### src/rtl/nibble_serial_add_ctrl_pkg.sv
// Shared types and constants for the nibble-serial add/subtract controller.
// The slice width is fixed at 4 bits; the pass count follows from the operand width.
package nibble_serial_add_ctrl_pkg;

    localparam int SLICE_W = 4;

    typedef enum logic [1:0] {
        IDLE = 2'd0,
        RUN  = 2'd1,
        DONE = 2'd2
    } state_e;

    function automatic int calc_nib(input int width);
        return width / SLICE_W;
    endfunction

endpackage

### src/rtl/nibble_serial_add_ctrl_if.sv
// Request/response handshake bundle between a requester (master) and the controller (slave).
interface nibble_serial_add_ctrl_if #(
    parameter int WIDTH = 16
);
    logic             in_valid;
    logic             in_ready;
    logic [WIDTH-1:0] op_a;
    logic [WIDTH-1:0] op_b;
    logic             op_sub;
    logic             carry_in;
    logic             out_valid;
    logic             out_ready;
    logic [WIDTH-1:0] result;
    logic             carry_out;
    logic             overflow;
    logic             busy;

    modport master (
        output in_valid, op_a, op_b, op_sub, carry_in, out_ready,
        input  in_ready, out_valid, result, carry_out, overflow, busy
    );

    modport slave (
        input  in_valid, op_a, op_b, op_sub, carry_in, out_ready,
        output in_ready, out_valid, result, carry_out, overflow, busy
    );
endinterface

### src/rtl/nibble_add_slice.sv
// Combinational 4-bit ripple-carry adder slice; c3 is the carry into the top bit,
// which lets the caller derive signed overflow as cout ^ c3.
module nibble_add_slice (
    input  logic [3:0] a,
    input  logic [3:0] b,
    input  logic       cin,
    output logic [3:0] s,
    output logic       cout,
    output logic       c3
);
    logic [4:0] c_s;

    assign c_s[0] = cin;

    for (genvar i = 0; i < 4; i++) begin : g_bit
        assign s[i]     = a[i] ^ b[i] ^ c_s[i];
        assign c_s[i+1] = (a[i] & b[i]) | (c_s[i] & (a[i] ^ b[i]));
    end

    assign cout = c_s[4];
    assign c3   = c_s[3];
endmodule

### src/rtl/nibble_serial_add_ctrl.sv
// WIDTH-bit add/subtract computed by cycling one 4-bit adder slice over WIDTH/4 passes,
// least-significant nibble first, with the carry held in a register between passes.
module nibble_serial_add_ctrl
    import nibble_serial_add_ctrl_pkg::*;
#(
    parameter int WIDTH = 16
) (
    input  logic                     clk,
    input  logic                     rst,
    nibble_serial_add_ctrl_if.slave  bus
);
    localparam int NIB   = calc_nib(WIDTH);
    localparam int IDX_W = (NIB > 1) ? $clog2(NIB) : 1;

    state_e             state_r;
    state_e             next_state_s;
    logic [IDX_W-1:0]   idx_r;
    logic [WIDTH-1:0]   a_r;
    logic [WIDTH-1:0]   b_r;
    logic               cy_r;
    logic [WIDTH-1:0]   result_r;
    logic               carry_out_r;
    logic               overflow_r;
    logic               out_valid_r;
    logic               busy_r;
    logic               in_ready_r;
    logic               accept_s;
    logic               step_s;
    logic               last_s;
    logic [3:0]         sum_s;
    logic               cout_s;
    logic               c3_s;

    nibble_add_slice u_slice (
        .a    (a_r[SLICE_W-1:0]),
        .b    (b_r[SLICE_W-1:0]),
        .cin  (cy_r),
        .s    (sum_s),
        .cout (cout_s),
        .c3   (c3_s)
    );

    // Next-state decode and per-cycle datapath enables.
    always_comb begin
        next_state_s = state_r;
        accept_s     = 1'b0;
        step_s       = 1'b0;
        last_s       = (idx_r == IDX_W'(NIB - 1));
        case (state_r)
            IDLE: begin
                if (bus.in_valid && in_ready_r) begin
                    accept_s     = 1'b1;
                    next_state_s = RUN;
                end else begin
                    next_state_s = IDLE;
                end
            end
            RUN: begin
                step_s = 1'b1;
                if (last_s) begin
                    next_state_s = DONE;
                end else begin
                    next_state_s = RUN;
                end
            end
            DONE: begin
                if (bus.out_ready) begin
                    next_state_s = IDLE;
                end else begin
                    next_state_s = DONE;
                end
            end
            default: begin
                next_state_s = IDLE;
            end
        endcase
    end

    // State, status flags, operand shift registers, carry and result accumulation.
    always_ff @(posedge clk) begin
        if (rst) begin
            state_r     <= IDLE;
            idx_r       <= '0;
            a_r         <= '0;
            b_r         <= '0;
            cy_r        <= 1'b0;
            result_r    <= '0;
            carry_out_r <= 1'b0;
            overflow_r  <= 1'b0;
            out_valid_r <= 1'b0;
            busy_r      <= 1'b0;
            in_ready_r  <= 1'b1;
        end else begin
            state_r     <= next_state_s;
            in_ready_r  <= (next_state_s == IDLE);
            busy_r      <= (next_state_s != IDLE);
            out_valid_r <= (next_state_s == DONE);
            if (accept_s) begin
                a_r   <= bus.op_a;
                b_r   <= bus.op_sub ? ~bus.op_b : bus.op_b;
                cy_r  <= bus.carry_in ^ bus.op_sub;
                idx_r <= '0;
            end else if (step_s) begin
                a_r      <= a_r >> SLICE_W;
                b_r      <= b_r >> SLICE_W;
                cy_r     <= cout_s;
                result_r <= {sum_s, result_r[WIDTH-1:SLICE_W]};
                idx_r    <= idx_r + IDX_W'(1);
                if (last_s) begin
                    carry_out_r <= cout_s;
                    overflow_r  <= cout_s ^ c3_s;
                end else begin
                    carry_out_r <= carry_out_r;
                    overflow_r  <= overflow_r;
                end
            end else begin
                idx_r <= idx_r;
            end
        end
    end

    // in_ready must read low during the reset cycle itself, so the register is gated by rst.
    assign bus.in_ready  = in_ready_r & ~rst;
    assign bus.out_valid = out_valid_r;
    assign bus.result    = result_r;
    assign bus.carry_out = carry_out_r;
    assign bus.overflow  = overflow_r;
    assign bus.busy      = busy_r;
endmodule

### src/flat_wrapper.sv
// flat-port wrapper written by rule: the top's interface ports become plain ports
module nibble_serial_add_ctrl_flat import nibble_serial_add_ctrl_pkg::*;
#(
    parameter int WIDTH = 16
)
  (clk, rst, bus_in_valid, bus_op_a, bus_op_b, bus_op_sub, bus_carry_in, bus_out_ready, bus_in_ready, bus_out_valid, bus_result, bus_carry_out, bus_overflow, bus_busy);
  nibble_serial_add_ctrl_if #(.WIDTH(WIDTH)) bus_i ();
  input  logic clk;
  input  logic rst;
  input wire logic [$bits(bus_i.in_valid)-1:0] bus_in_valid;
  input wire logic [$bits(bus_i.op_a)-1:0] bus_op_a;
  input wire logic [$bits(bus_i.op_b)-1:0] bus_op_b;
  input wire logic [$bits(bus_i.op_sub)-1:0] bus_op_sub;
  input wire logic [$bits(bus_i.carry_in)-1:0] bus_carry_in;
  input wire logic [$bits(bus_i.out_ready)-1:0] bus_out_ready;
  output wire logic [$bits(bus_i.in_ready)-1:0] bus_in_ready;
  output wire logic [$bits(bus_i.out_valid)-1:0] bus_out_valid;
  output wire logic [$bits(bus_i.result)-1:0] bus_result;
  output wire logic [$bits(bus_i.carry_out)-1:0] bus_carry_out;
  output wire logic [$bits(bus_i.overflow)-1:0] bus_overflow;
  output wire logic [$bits(bus_i.busy)-1:0] bus_busy;
  assign bus_i.in_valid = bus_in_valid;
  assign bus_i.op_a = bus_op_a;
  assign bus_i.op_b = bus_op_b;
  assign bus_i.op_sub = bus_op_sub;
  assign bus_i.carry_in = bus_carry_in;
  assign bus_i.out_ready = bus_out_ready;
  assign bus_in_ready = bus_i.in_ready;
  assign bus_out_valid = bus_i.out_valid;
  assign bus_result = bus_i.result;
  assign bus_carry_out = bus_i.carry_out;
  assign bus_overflow = bus_i.overflow;
  assign bus_busy = bus_i.busy;
  nibble_serial_add_ctrl #(.WIDTH(WIDTH)) u_core (.clk(clk), .rst(rst), .bus(bus_i));
endmodule
### config.mk
export PLATFORM = asap7
export DESIGN_NAME = nibble_serial_add_ctrl_flat
export DESIGN_NICKNAME = d
export VERILOG_FILES = /design/src/rtl/nibble_serial_add_ctrl_pkg.sv /design/src/rtl/nibble_serial_add_ctrl_if.sv /design/src/rtl/nibble_add_slice.sv /design/src/rtl/nibble_serial_add_ctrl.sv /design/src/flat_wrapper.sv
export SDC_FILE = /design/constraint.sdc
export NUM_CORES = 1
export LEC_CHECK = 0
export ABC_CLOCK_PERIOD_IN_PS = 450
export BUFFER_PORTS_ARGS = -buffer_cell BUFx2_ASAP7_75t_R
export CAP_MARGIN = 20
export CORE_MARGIN = 1
export CORE_UTILIZATION = 30
export CORNER = TC
export CTS_BUF_LIST = BUFx4_ASAP7_75t_R
export CTS_CLUSTER_DIAMETER = 10
export DETAILED_ROUTE_END_ITERATION = 10
export HOLD_SLACK_MARGIN = 3.0
export PLACE_DENSITY_LB_ADDON = 0.3
export SETUP_SLACK_MARGIN = 5.0
export SYNTH_ARGS = -nofsm -noshare
export SYNTH_HDL_FRONTEND = slang
export SYNTH_SLANG_ARGS = --single-unit
export TNS_END_PERCENT = 50
### constraint.sdc
# times in ps, capacitances in fF
create_clock -name clk -period 450 [get_ports clk]
set_input_delay 67.5 -clock clk [delete_from_list [all_inputs] [get_ports clk]]
set_output_delay 67.5 -clock clk [all_outputs]
set_load 1 [all_outputs]
==> metrics list, run 1 <==
- Result of the run: finished clean
- Clock tree synthesis selected as its root buffer the cell BUFx4.
- Worst reg2reg setup slack: 97 ps
* Worst Skew: between 3 and 4 ps
- In the layout the commonest cells are BUFx2, DFFHQNx1, INVx1, AO21x1, OA211x2.
* GRT overflow: 0
* Worst slew margin relative to its limit: 0.527
- Setup repair after global routing left no endpoint under its margin.
- Proportion of layout cells with a drive suffix above 1: 0.399
* Most common cell after layout, fill and taps aside: BUFx2
- The worst setup path is launched from a register.
* Source-to-sink clock delay at the later pin of the worst-skew pair: 61 ps
- Pre-CTS setup slack: roughly 100 ps
- Of all nets on the critical path, the largest fanout is 2.
* Time the final worst path needs with I/O delays and setup: between 300 and 400 ps
* Worst hold slack: slightly above 40 ps
- Setup Buffers After CTS: 0
- PnR worst setup slack: a little under 100 ps
* Cell area after synthesis: 41.7 µm²
* Sequential cell area fraction in the yosys report: 0.399
* Hold Buf Count CTS: 0
- Worst setup path startpoint: u_core.b_r[0]
- The die is roughly 14 µm wide.
- Number of maximum-capacitance violations: 0
- After floorplanning, the core was divided into 43 placement rows.
- The routed design has 845 µm of wire.
- The share of synthesized area in the top cell type comes to 0.399.
- Final setup TNS: 0 ps
- Sorting the synthesized cells by area gives the leading types as DFFHQNx1, AO21x1, OA211x2.
- STA puts the critical path data required time at ~510 ps.
- TritonCTS built the clock tree.
- Worst IR drop on VDD: between 1.5 and 2 mV
- STA classifies the critical path endpoint as a register.
- GP Congestion: around 0.55
- Sum of internal, switching and leakage power: around 370 µW
- The floorplan step defined a die boundary enclosing around 190 µm².
- For the worst setup path, the data arrival time is 409 ps.
* Vias after detailed routing: 2985
- Min-Delay Startpoint: bus_out_ready
- Pin count of the biggest net entering global routing: 40
- The final layout contains 421 nets.
- For this run, the number of Yosys warnings is 1.
- Number of failing hold endpoints at the final stage: 0
- All-Layer GR Usage: 0.0562
- R2R Path Start: u_core.b_r[0]
- Buffer depth of the longest clock path: 2
- Pins Over Slew Limit: 0
- Using the TritonRoute via totals, the vias-per-cell ratio works out to about 6.4.
- Part of the cycle the worst path needs: 0.785
- Area of all placed cells without fillers: 48.2 µm²
- In the routed design, unresolved DRC markers number 0.
* Finished Core Util: 0.354
* Detailed Routing Iterations Pass 1: 2
- After detailed routing, the average wire length per cell comes to approximately 1.8 µm.
- Least-Margin Pin Slew: around 150 ps
- Area growth from synthesis to final layout: 15.7%
- Cell accounting for the most synthesized area: DFFHQNx1
* H-tree level count: 3
- For this configuration, the core starts out at a cell density of 0.306.
* Floorplan die height: 13.8 µm
- In this run, distinct cell masters in the synthesized netlist total 24.
- Leakage Power: slightly above 40 nW
- Final HPWL DP: 591 µm
- Count of non-filler cells in the finished layout: ~470
* Number of nets with antenna violations after detailed routing: 0
- Including well taps, the total number of placed cells is between 400 and 500.
- Dividing total power by cell area gives a power density of just under 8000 nW/µm².
* Clk sinks: 57
- Final setup violation count: 0
- The critical path is of the register to register type.
* Type of the tightest min-delay check: primary input to register
- The first global-routing pass estimated roughly 1400 µm of wire.
- Port Buf Inserts: between 50 and 60
- Number of register bits inferred by synthesis: 57
- Area of the placeable core: about 140 µm²
- Derived from the worst setup path, the maximum achievable clock frequency is about 2800 MHz.
- I/O pin count: between 50 and 60
- The via count of the first global-routing pass was around 2800.
- The average instance in the mapped netlist occupies approximately 0.13 µm².
- Number of DRC markers after the initial detailed-route iteration: just under 60
- In this run the cell area measured after placement is about 47 µm².
- Clock buffers created by TritonCTS: 9
- Clock slew seen by the registers of the worst setup and hold paths: 20 ps
- Post-Syn Instances: 330
- When the netlist entered floorplanning its net count stood at 372.
- The number of gates resized after CTS was 0.
- Final antenna diode count: 0
[final timing paths]
kind,end,cells past startpoint
setup reg to reg,u_core.cy_r,12
hold reg to reg,u_core.b_r[13],2
setup / recovery,u_core.cy_r,12
hold / removal,u_core.bus.busy,3
[cell type report]
class	count	area [µm²]
Fill cell	675	87.8
Sequential cell	57	16.6
Timing Repair Buffer	67	5.07
Multi-Input combinational cell	191	20.3
Clock buffer	10	1.02
Tap cell	86	2.51
Clock inverter	5	0.306
Inverter	53	2.35
[power by group]
part           leakage, nW  switching, mW  total, mW  internal [mW]
Clock                 1.48         0.0550     0.0978         0.0428
Sequential            12.8        0.00528      0.177          0.171
Combinational         25.9         0.0471     0.0992         0.0521
[registers in the layout, summed over array words and instances, names as in the netlist]
signal                count
u_core.a_r               16
u_core.b_r               16
u_core.bus.result        16
u_core.idx_r              2
u_core.bus.busy           1
u_core.bus.carry_out      1
u_core.bus.out_valid      1
u_core.bus.overflow       1
u_core.cy_r               1
u_core.in_ready_r         1
u_core.state_r            1
[kinds of logic after synthesis]
| family | share of synthesized area |
|---|---|
| xor gates and xnor gates | 0.0731 |
| DFF | 0.399 |
| adders and majority gates | 0.0196 |
| and+or+nand+nor | 0.131 |
| AOI/OAI and AO/OA | 0.264 |
| buffers and inverters | 0.113 |
[cell usage after synthesis]
| cell type | number |
|---|---|
| BUFx4f | 1 |
| BUFx3 | 5 |
| FAx1 | 4 |
| OR3x1 | 15 |
| AND3x1 | 20 |
| XNOR2x2 | 9 |
| BUFx6f | 2 |
| OAI21x1 | 1 |
| DFFHQNx1 | 57 |
| XOR2x2 | 10 |
| INVx1 | 51 |
| OA22x2 | 1 |
| OA21x2 | 14 |
| BUFx2 | 21 |
| NOR2x1 | 1 |
| INVx2 | 2 |
| AOI21x1 | 14 |
| AO21x1 | 41 |
| AND4x1 | 1 |
| NAND2x1 | 11 |
| AO32x1 | 12 |
| AND2x2 | 12 |
| OR4x1 | 2 |
| OA211x2 | 23 |
[layer usage]
layer	vias up	global-route usage	routed length [µm]
M6	0	0	0
M4	35	0.0267	64
M5	0	0.0177	29
M3	147	0.104	391
M2	1608	0.127	360
M1	1195	-	-
M7	-	0	0
[worst max-delay path, stage by stage, from the launching register on]
cell      delay [ps]
DFFHQNx1          51
INVx1             17
FAx1              27
INVx1             19
FAx1              24
INVx1             19
FAx1              32
INVx1             22
FAx1              33
INVx1             17
OR3x1             31
AO21x1            22
OA211x2           35
No activity file was read; power rests on OpenSTA's default activity.
==> run 2: changes to the inputs <==
--- a/config.mk
+++ b/config.mk
@@ -5,7 +5,7 @@
 export SDC_FILE = /design/constraint.sdc
 export NUM_CORES = 1
 export LEC_CHECK = 0
-export ABC_CLOCK_PERIOD_IN_PS = 450
+export ABC_CLOCK_PERIOD_IN_PS = 310
 export BUFFER_PORTS_ARGS = -buffer_cell BUFx2_ASAP7_75t_R
 export CAP_MARGIN = 20
 export CORE_MARGIN = 1
==> constraint.sdc (replaced) <==
# times in ps, capacitances in fF
create_clock -name clk -period 310 [get_ports clk]
set_input_delay 46.5 -clock clk [delete_from_list [all_inputs] [get_ports clk]]
set_output_delay 46.5 -clock clk [all_outputs]
set_load 1 [all_outputs]
==> metrics list, run 2 (synthesis results as in run 1) <==
- Timing would allow up to 3020 MHz.
- The total area inside the core boundary comes to roughly 140 µm².
- Min-Delay Startpoint: bus_out_ready
- Number of failing hold endpoints at the final stage: 0
* Number of maximum-capacitance violations: 0
* Unrepaired setup endpoints after global routing: true
* Min-Delay Path Depth: 3
- Counting every sink on the clock net gives 57.
- Count of non-filler cells in the finished layout: 477
- In the final layout, the share of cells above drive strength 1 is 0.417.
- At the worst endpoint, the required time is between 300 and 400 ps.
- The run finished, with violations left.
* Power per unit of standard cell area: around 11000 nW/µm²
* Part of the cycle the worst path needs: 1.07
- Sequential standard cell area: between 15 and 20 µm²
* Leakage Power: between 40 and 50 nW
* Port Buf Inserts: 58
- Between clock sinks in the finished design, the worst skew comes to between 4 and 5 ps.
* Master cell of the clock root buffer: BUFx4
- The initial utilization of the core area, before any placement, comes to 0.306.
- Pins Over Slew Limit: 0
* Clock slew seen by the registers of the worst setup and hold paths: 22 ps
- Gates resized during post-CTS repair numbered 0.
- Across the VDD grid, the largest voltage drop is between 2 and 3 mV.
- Global-route wire length before repair: around 1400 µm
- The worst register-to-register path has a setup slack of -21 ps.
- In this run the cell area measured after placement is approximately 48 µm².
- The path class of the tightest hold or removal check is primary input to register.
* Max Fanout on Critical Path: 2
- Post-layout nets: about 430
- Entering global routing, the biggest net connects 41 pins.
- Clock buffers created by TritonCTS: 9
- Time the final worst path needs with I/O delays and setup: 331 ps
* DIE AREA: roughly 190 µm²
- Violated checks: negative setup slack
- Slowest-stage cell, CP: DFFHQNx1
- Fillers: 704
* GRT overflow: 0
* Via count of the first global-routing pass: approximately 3000
- Counting tap cells, the placed design contains a total of about 460 instances.
* Final antenna diode count: 0
- In this run the tightest slew margin relative to its limit is 0.588.
- Most common cell after layout, fill and taps aside: BUFx2
* Most frequent cells in the layout: BUFx2, DFFHQNx1, INVx1, AO21x1, OA211x2
- Worst Hold End: u_core.bus.busy
- Dividing the detail-routed wire length by the instance count gives between 1.5 and 2 µm.
* Total length of routed wires: roughly 850 µm
- GP Congestion: just over 0.5
* Launching element type of the critical path: register
* Die boundary width: 13.8 µm
- CTS tree: done
- Final setup violation count: 2
- In this design, the stage delay of the slowest critical-path cell is between 50 and 60 ps.
- Number of placement rows: 43
- Power comes to ~550 µW.
- Combined area of the multi-input logic cells: just over 20 µm²
- Compared with the post-synthesis result, the final layout area differs by 17.7%.
- The clock reaches the later pin of the worst-skew pair after around 62 ps.
- For this run, design rule violations remaining after detail routing come to 0.
- In this run the number of H-tree levels came out at 3.
- After legalization and detailed placement, the total HPWL measured around 590 µm.
- Worst reg2reg endpoint: u_core.cy_r
* I/O pin count: about 60
- Vias after detailed routing: 2973
- Average vias per placed instance: between 6 and 7
- PnR worst setup slack: -21.0 ps
- Before antenna repair, the detailed router went through 4 iterations.
* Number of DRC markers after the initial detailed-route iteration: 68
* Floorplan die height: 13.8 µm
- Once detail routing completed, the nets flagged for antenna violations numbered 0.
- Least-Margin Pin Slew: ~130 ps
* Buffer depth of the longest clock path: 2
- For this run, the total global-route usage over all layers was measured as 0.0574.
- In this run the critical register-to-register path is launched from u_core.b_r[0].
* Length in cells of the worst reg-to-reg path: 12
- Critical-path cell list: INVx2 > FAx1 > INVx1 > FAx1 > INVx1 > FAx1 > INVx1 > FAx1 > INVx1 > OR3x1 > AO21x1 > OA211x2
- Capturing element type of the critical path: register
* Crit path DAT: 388 ps
* Category of the most critical setup path: register to register
- Area of all placed cells without fillers: approximately 49 µm²
## run 2: through the flow
| step | hold slack (ps) | worst slack [ps] | setup TNS, ps | util |
|---|---|---|---|---|
| final | 18.5 | -21.0 | -23.1 | 0.360 |
| after CTS | 18.1 | -21.7 | -25.6 | 0.360 |
| after detailed placement | 64.2 | -18.3 | -18.8 | 0.350 |
| after floorplan | 62.5 | -12.5 | -12.5 | - |
| after global placement | 64.3 | -17.6 | -17.6 | 0.350 |
| after global routing | 17.3 | -37.3 | -64.1 | 0.360 |
## run 2: critical path, delay by kind of cell (launching register included)
| kind | cells | cell delay [ps] |
|---|---|---|
| buf+inv | 5 | 83 |
| fa+ha+maj | 4 | 102 |
| flops | 1 | 56 |
| simple gates | 1 | 30 |
| compound gates | 2 | 54 |
## run 2: power by group
part           internal, mW  total [mW]  switching (mW)  leakage [nW]
clock network        0.0595       0.146          0.0868          1.56
registers             0.248       0.256         0.00795          12.8
logic                0.0777       0.146          0.0685          27.4
## run 2: worst max path at each step
stage                        startpoint     endpoint  slack [ps]  cells after the start
after CTS                 u_core.b_r[0]  u_core.cy_r         -22                     12
after detailed placement    u_core.cy_r  u_core.cy_r         -18                     12
after global placement      u_core.cy_r  u_core.cy_r         -18                     12
after floorplan             u_core.cy_r  u_core.cy_r         -13                     12
after global routing      u_core.b_r[0]  u_core.cy_r         -37                     12
final                     u_core.b_r[0]  u_core.cy_r         -21                     12
## run 2: metal layers
metal	routed length [µm]	track usage
M2	352	0.129
M3	385	0.104
M4	67	0.0234
M5	44	0.0272
M6	0	0
M7	0	0
## run 2: cell type report
class,count,area share
inverter,53,0.0485
clock inverter,7,0.00981
sequential,57,0.339
clock buffer,9,0.0187
timing repair buffer,74,0.118
multi-input combinational,191,0.415
tap,86,0.0511
## run 2: repair_timing
action	in CTS	in global routing
hold buffers	0	0
pin swaps	2	0
setup endpoints to repair	3	3
setup buffers	0	0
==> run 3: changes to the inputs <==
--- a/config.mk
+++ b/config.mk
@@ -5,6 +5,7 @@
 export SDC_FILE = /design/constraint.sdc
 export NUM_CORES = 1
 export LEC_CHECK = 0
+export ABC_AREA = 1
 export ABC_CLOCK_PERIOD_IN_PS = 310
 export BUFFER_PORTS_ARGS = -buffer_cell BUFx2_ASAP7_75t_R
 export CAP_MARGIN = 20
==> metrics list, run 3 <==
- Fillers: 727
- TritonCTS built the clock tree.
- Number of register bits inferred by synthesis: 57
- Number of failing hold endpoints at the final stage: 0
* Most frequent cells in the layout: NAND2x1, INVx1, BUFx2, DFFHQNx1, AOI21x1
* H-tree level count: 3
- The longest clock path from root to sink contains 2 buffers.
* Number of placement rows: 45
- Proportion of layout cells with a drive suffix above 1: 0.338
- FMAX: ~3200 MHz
* Source-to-sink clock delay at the later pin of the worst-skew pair: around 61 ps
- Global-route wire length before repair: 1300 µm
- In this run the power density over the cells is between 10000 and 15000 nW/µm².
* Top-area cell type share of the netlist area: 0.363
- Top cells by instance count after synthesis: NAND2x1, INVx1, DFFHQNx1
* Clock slew seen by the registers of the worst setup and hold paths: a little under 20 ps
- In the finished design, the share of the clock period the worst path needs comes to 0.995.
- The cell family contributing the most delay on the critical path is adder cells.
* Most common cell after layout, fill and taps aside: NAND2x1
- For the final database, setup skew stands at around 4 ps.
- After floorplanning, the core was sized to cover around 150 µm².
- The net count of the finished layout is 475.
- For this design the static power due to leakage is approximately 44 nW.
- WL per Instance: 1.44 µm
- Timing analysis after detailed placement gives a worst setup slack of -1.87 ps.
* Syn_area_per_cell: ~0.12 µm²
* Sum of internal, switching and leakage power: between 500 and 600 µW
- Yosys instantiated no cell more often than NAND2x1.
* Number of DRC markers after the initial detailed-route iteration: ~40
- Residual DRC count: 0
* Initial Utilization: 0.306
* Floorplan die height: about 14 µm
- Sequential standard cell area: ~17 µm²
- The share of the Yosys chip area taken by registers is 0.363.
- For this run the aggregate overflow at the end of global routing stands at 0.
- The via count of the first global-routing pass is roughly 2800.
- After legalization and detailed placement, the total HPWL measured between 500 and 600 µm.
- For this run, the number of standard cells in the final layout without fillers is 528.
- Syn. warnings: 1
* Launching element type of the critical path: register
- In the global route stage, overall resource usage came out at 0.0490.
- In the synthesized netlist, the number of instances is around 370.
- Worst hold slack: ~8.3 ps
- Port buffering added a little under 60 buffers.
- The netlist uses 25 different library cells.
- Subtracting the final worst setup slack from the clock period gives between 300 and 400 ps.
- Final setup violation count: 0
- Syn Nets: about 410
* Average vias per placed instance: 5.28
* Vias after detailed routing: 2789
- TritonCTS created 9 clock buffers.
* Crit path required time: around 360 ps
* DP Cell Count: between 500 and 600
* Max Fanout on Critical Path: 2
* Cell accounting for the most synthesized area: DFFHQNx1
* Type of the tightest min-delay check: primary input to register
- Pins Over Slew Limit: 0
* Worst slew margin relative to its limit: 0.559
- STA classifies the critical path endpoint as a register.
- Top FF cell, synth: DFFHQNx1
- DIE AREA: ~210 µm²
- The largest single stage delay on the critical path is roughly 55 ps.
- Number of nets with antenna violations after detailed routing: 0
- Critical-path cell list: INVx2 > FAx1 > INVx1 > FAx1 > INVx1 > FAx1 > INVx1 > FAx1 > INVx1 > NAND2x1 > NAND2x1 > NAND2x1 > AOI21x1
- The first TritonRoute pass finished after 3 iterations.
* Top post-synthesis cells by area: DFFHQNx1, NAND2x1, AOI21x1
- Entering global routing, the biggest net connects 40 pins.
- On the critical path, the stage with the largest delay is an instance of DFFHQNx1.
- From left edge to right edge, the die measures around 14 µm.
* Worst IR drop on VDD: 2.40 mV
- Area post-placement: 51.7 µm²
* PnR worst setup slack: approximately 1.5 ps
* I/O pin count: 59
- Data on the critical path arrives at its endpoint at between 300 and 400 ps.
* Result of the run: finished clean
- For this design, the sink count on the clock tree is 57.
- Cell area after synthesis: 45.8 µm²
- Total length of routed wires: 762 µm
* Combined area of the multi-input logic cells: ~24 µm²
- GP Congestion: slightly above 0.5
- Total buffers and inverters traversed by the critical path: 5
- CTS placed an instance of BUFx4 at the clock tree root.
- Unrepaired setup endpoints after global routing: true
- Area growth from synthesis to final layout: 16.2%
* Number of maximum-capacitance violations: 0
- Final antenna diode count: 0
- After routing the design area is between 50 and 60 µm².
* Least-Margin Pin Slew: between 100 and 150 ps
- Counting flops with an async set or reset pin after synthesis yields a share of 0.
- By startpoint and endpoint, the worst setup path is classified as register to register.
==> run 3: worst paths after layout <==
path              cells past startpoint  slack (ps)                start             endpoint
setup reg to reg                     13           1        u_core.b_r[0]          u_core.cy_r
hold / removal                        3           8          bus_op_a[8]        u_core.a_r[8]
setup / recovery                     13           1        u_core.b_r[0]          u_core.cy_r
hold reg to reg                       1          55  u_core.bus.overflow  u_core.bus.overflow
==> run 3: cell type report <==
type / count / share of cell area
Inverter: 65 / 0.0556
Timing Repair Buffer: 71 / 0.104
Sequential cell: 57 / 0.312
Clock inverter: 5 / 0.00548
Multi-Input combinational cell: 229 / 0.452
Tap cell: 90 / 0.0493
Clock buffer: 11 / 0.0211
==> run 3: cell families after synthesis <==
| kind of cell | count (synthesis) | share of synthesized area |
|---|---|---|
| AND/OR/NAND/NOR | 118 | 0.231 |
| adder cells (fa/ha/maj) | 4 | 0.0178 |
| buffers and inverters | 86 | 0.112 |
| flip-flops | 57 | 0.363 |
| XOR/XNOR | 18 | 0.0630 |
| AO/OA/AOI/OAI | 89 | 0.214 |
==> run 3: metal layers <==
layer / GRT usage / wire length, µm
M4: 0.0291 / 67
M7: 0 / 0
M6: 0 / 0
M5: 0.0167 / 24
M2: 0.111 / 342
M3: 0.0845 / 327
==> run 3: power by group <==
part           internal [mW]  switching (mW)  total, mW  leakage, nW
registers              0.244         0.00818      0.252         12.8
logic                 0.0599          0.0801      0.140         29.2
clock network         0.0671          0.0782      0.145         1.57
==> run 3: worst min-delay path: stages <==
cell,delay (ps)
BUFx2,16
AOI21x1,11
AOI21x1,9
==> run 3: what timing repair did <==
| item | CTS | global route |
|---|---|---|
| gates resized for setup | 1 | 1 |
| setup buffers | 1 | 0 |
| hold buffers | 0 | 0 |
| setup endpoints to repair | 2 | 4 |
| pin swaps | 7 | 2 |
==> run 3: metrics by stage <==
step,TNS [ps],util
2_1_floorplan,0,-
3_3_place_gp,0,0.346
3_5_place_dp,-1.87,0.346
4_1_cts,-6.70,0.356
5_1_grt,-46.9,0.356
6_report,0,0.356
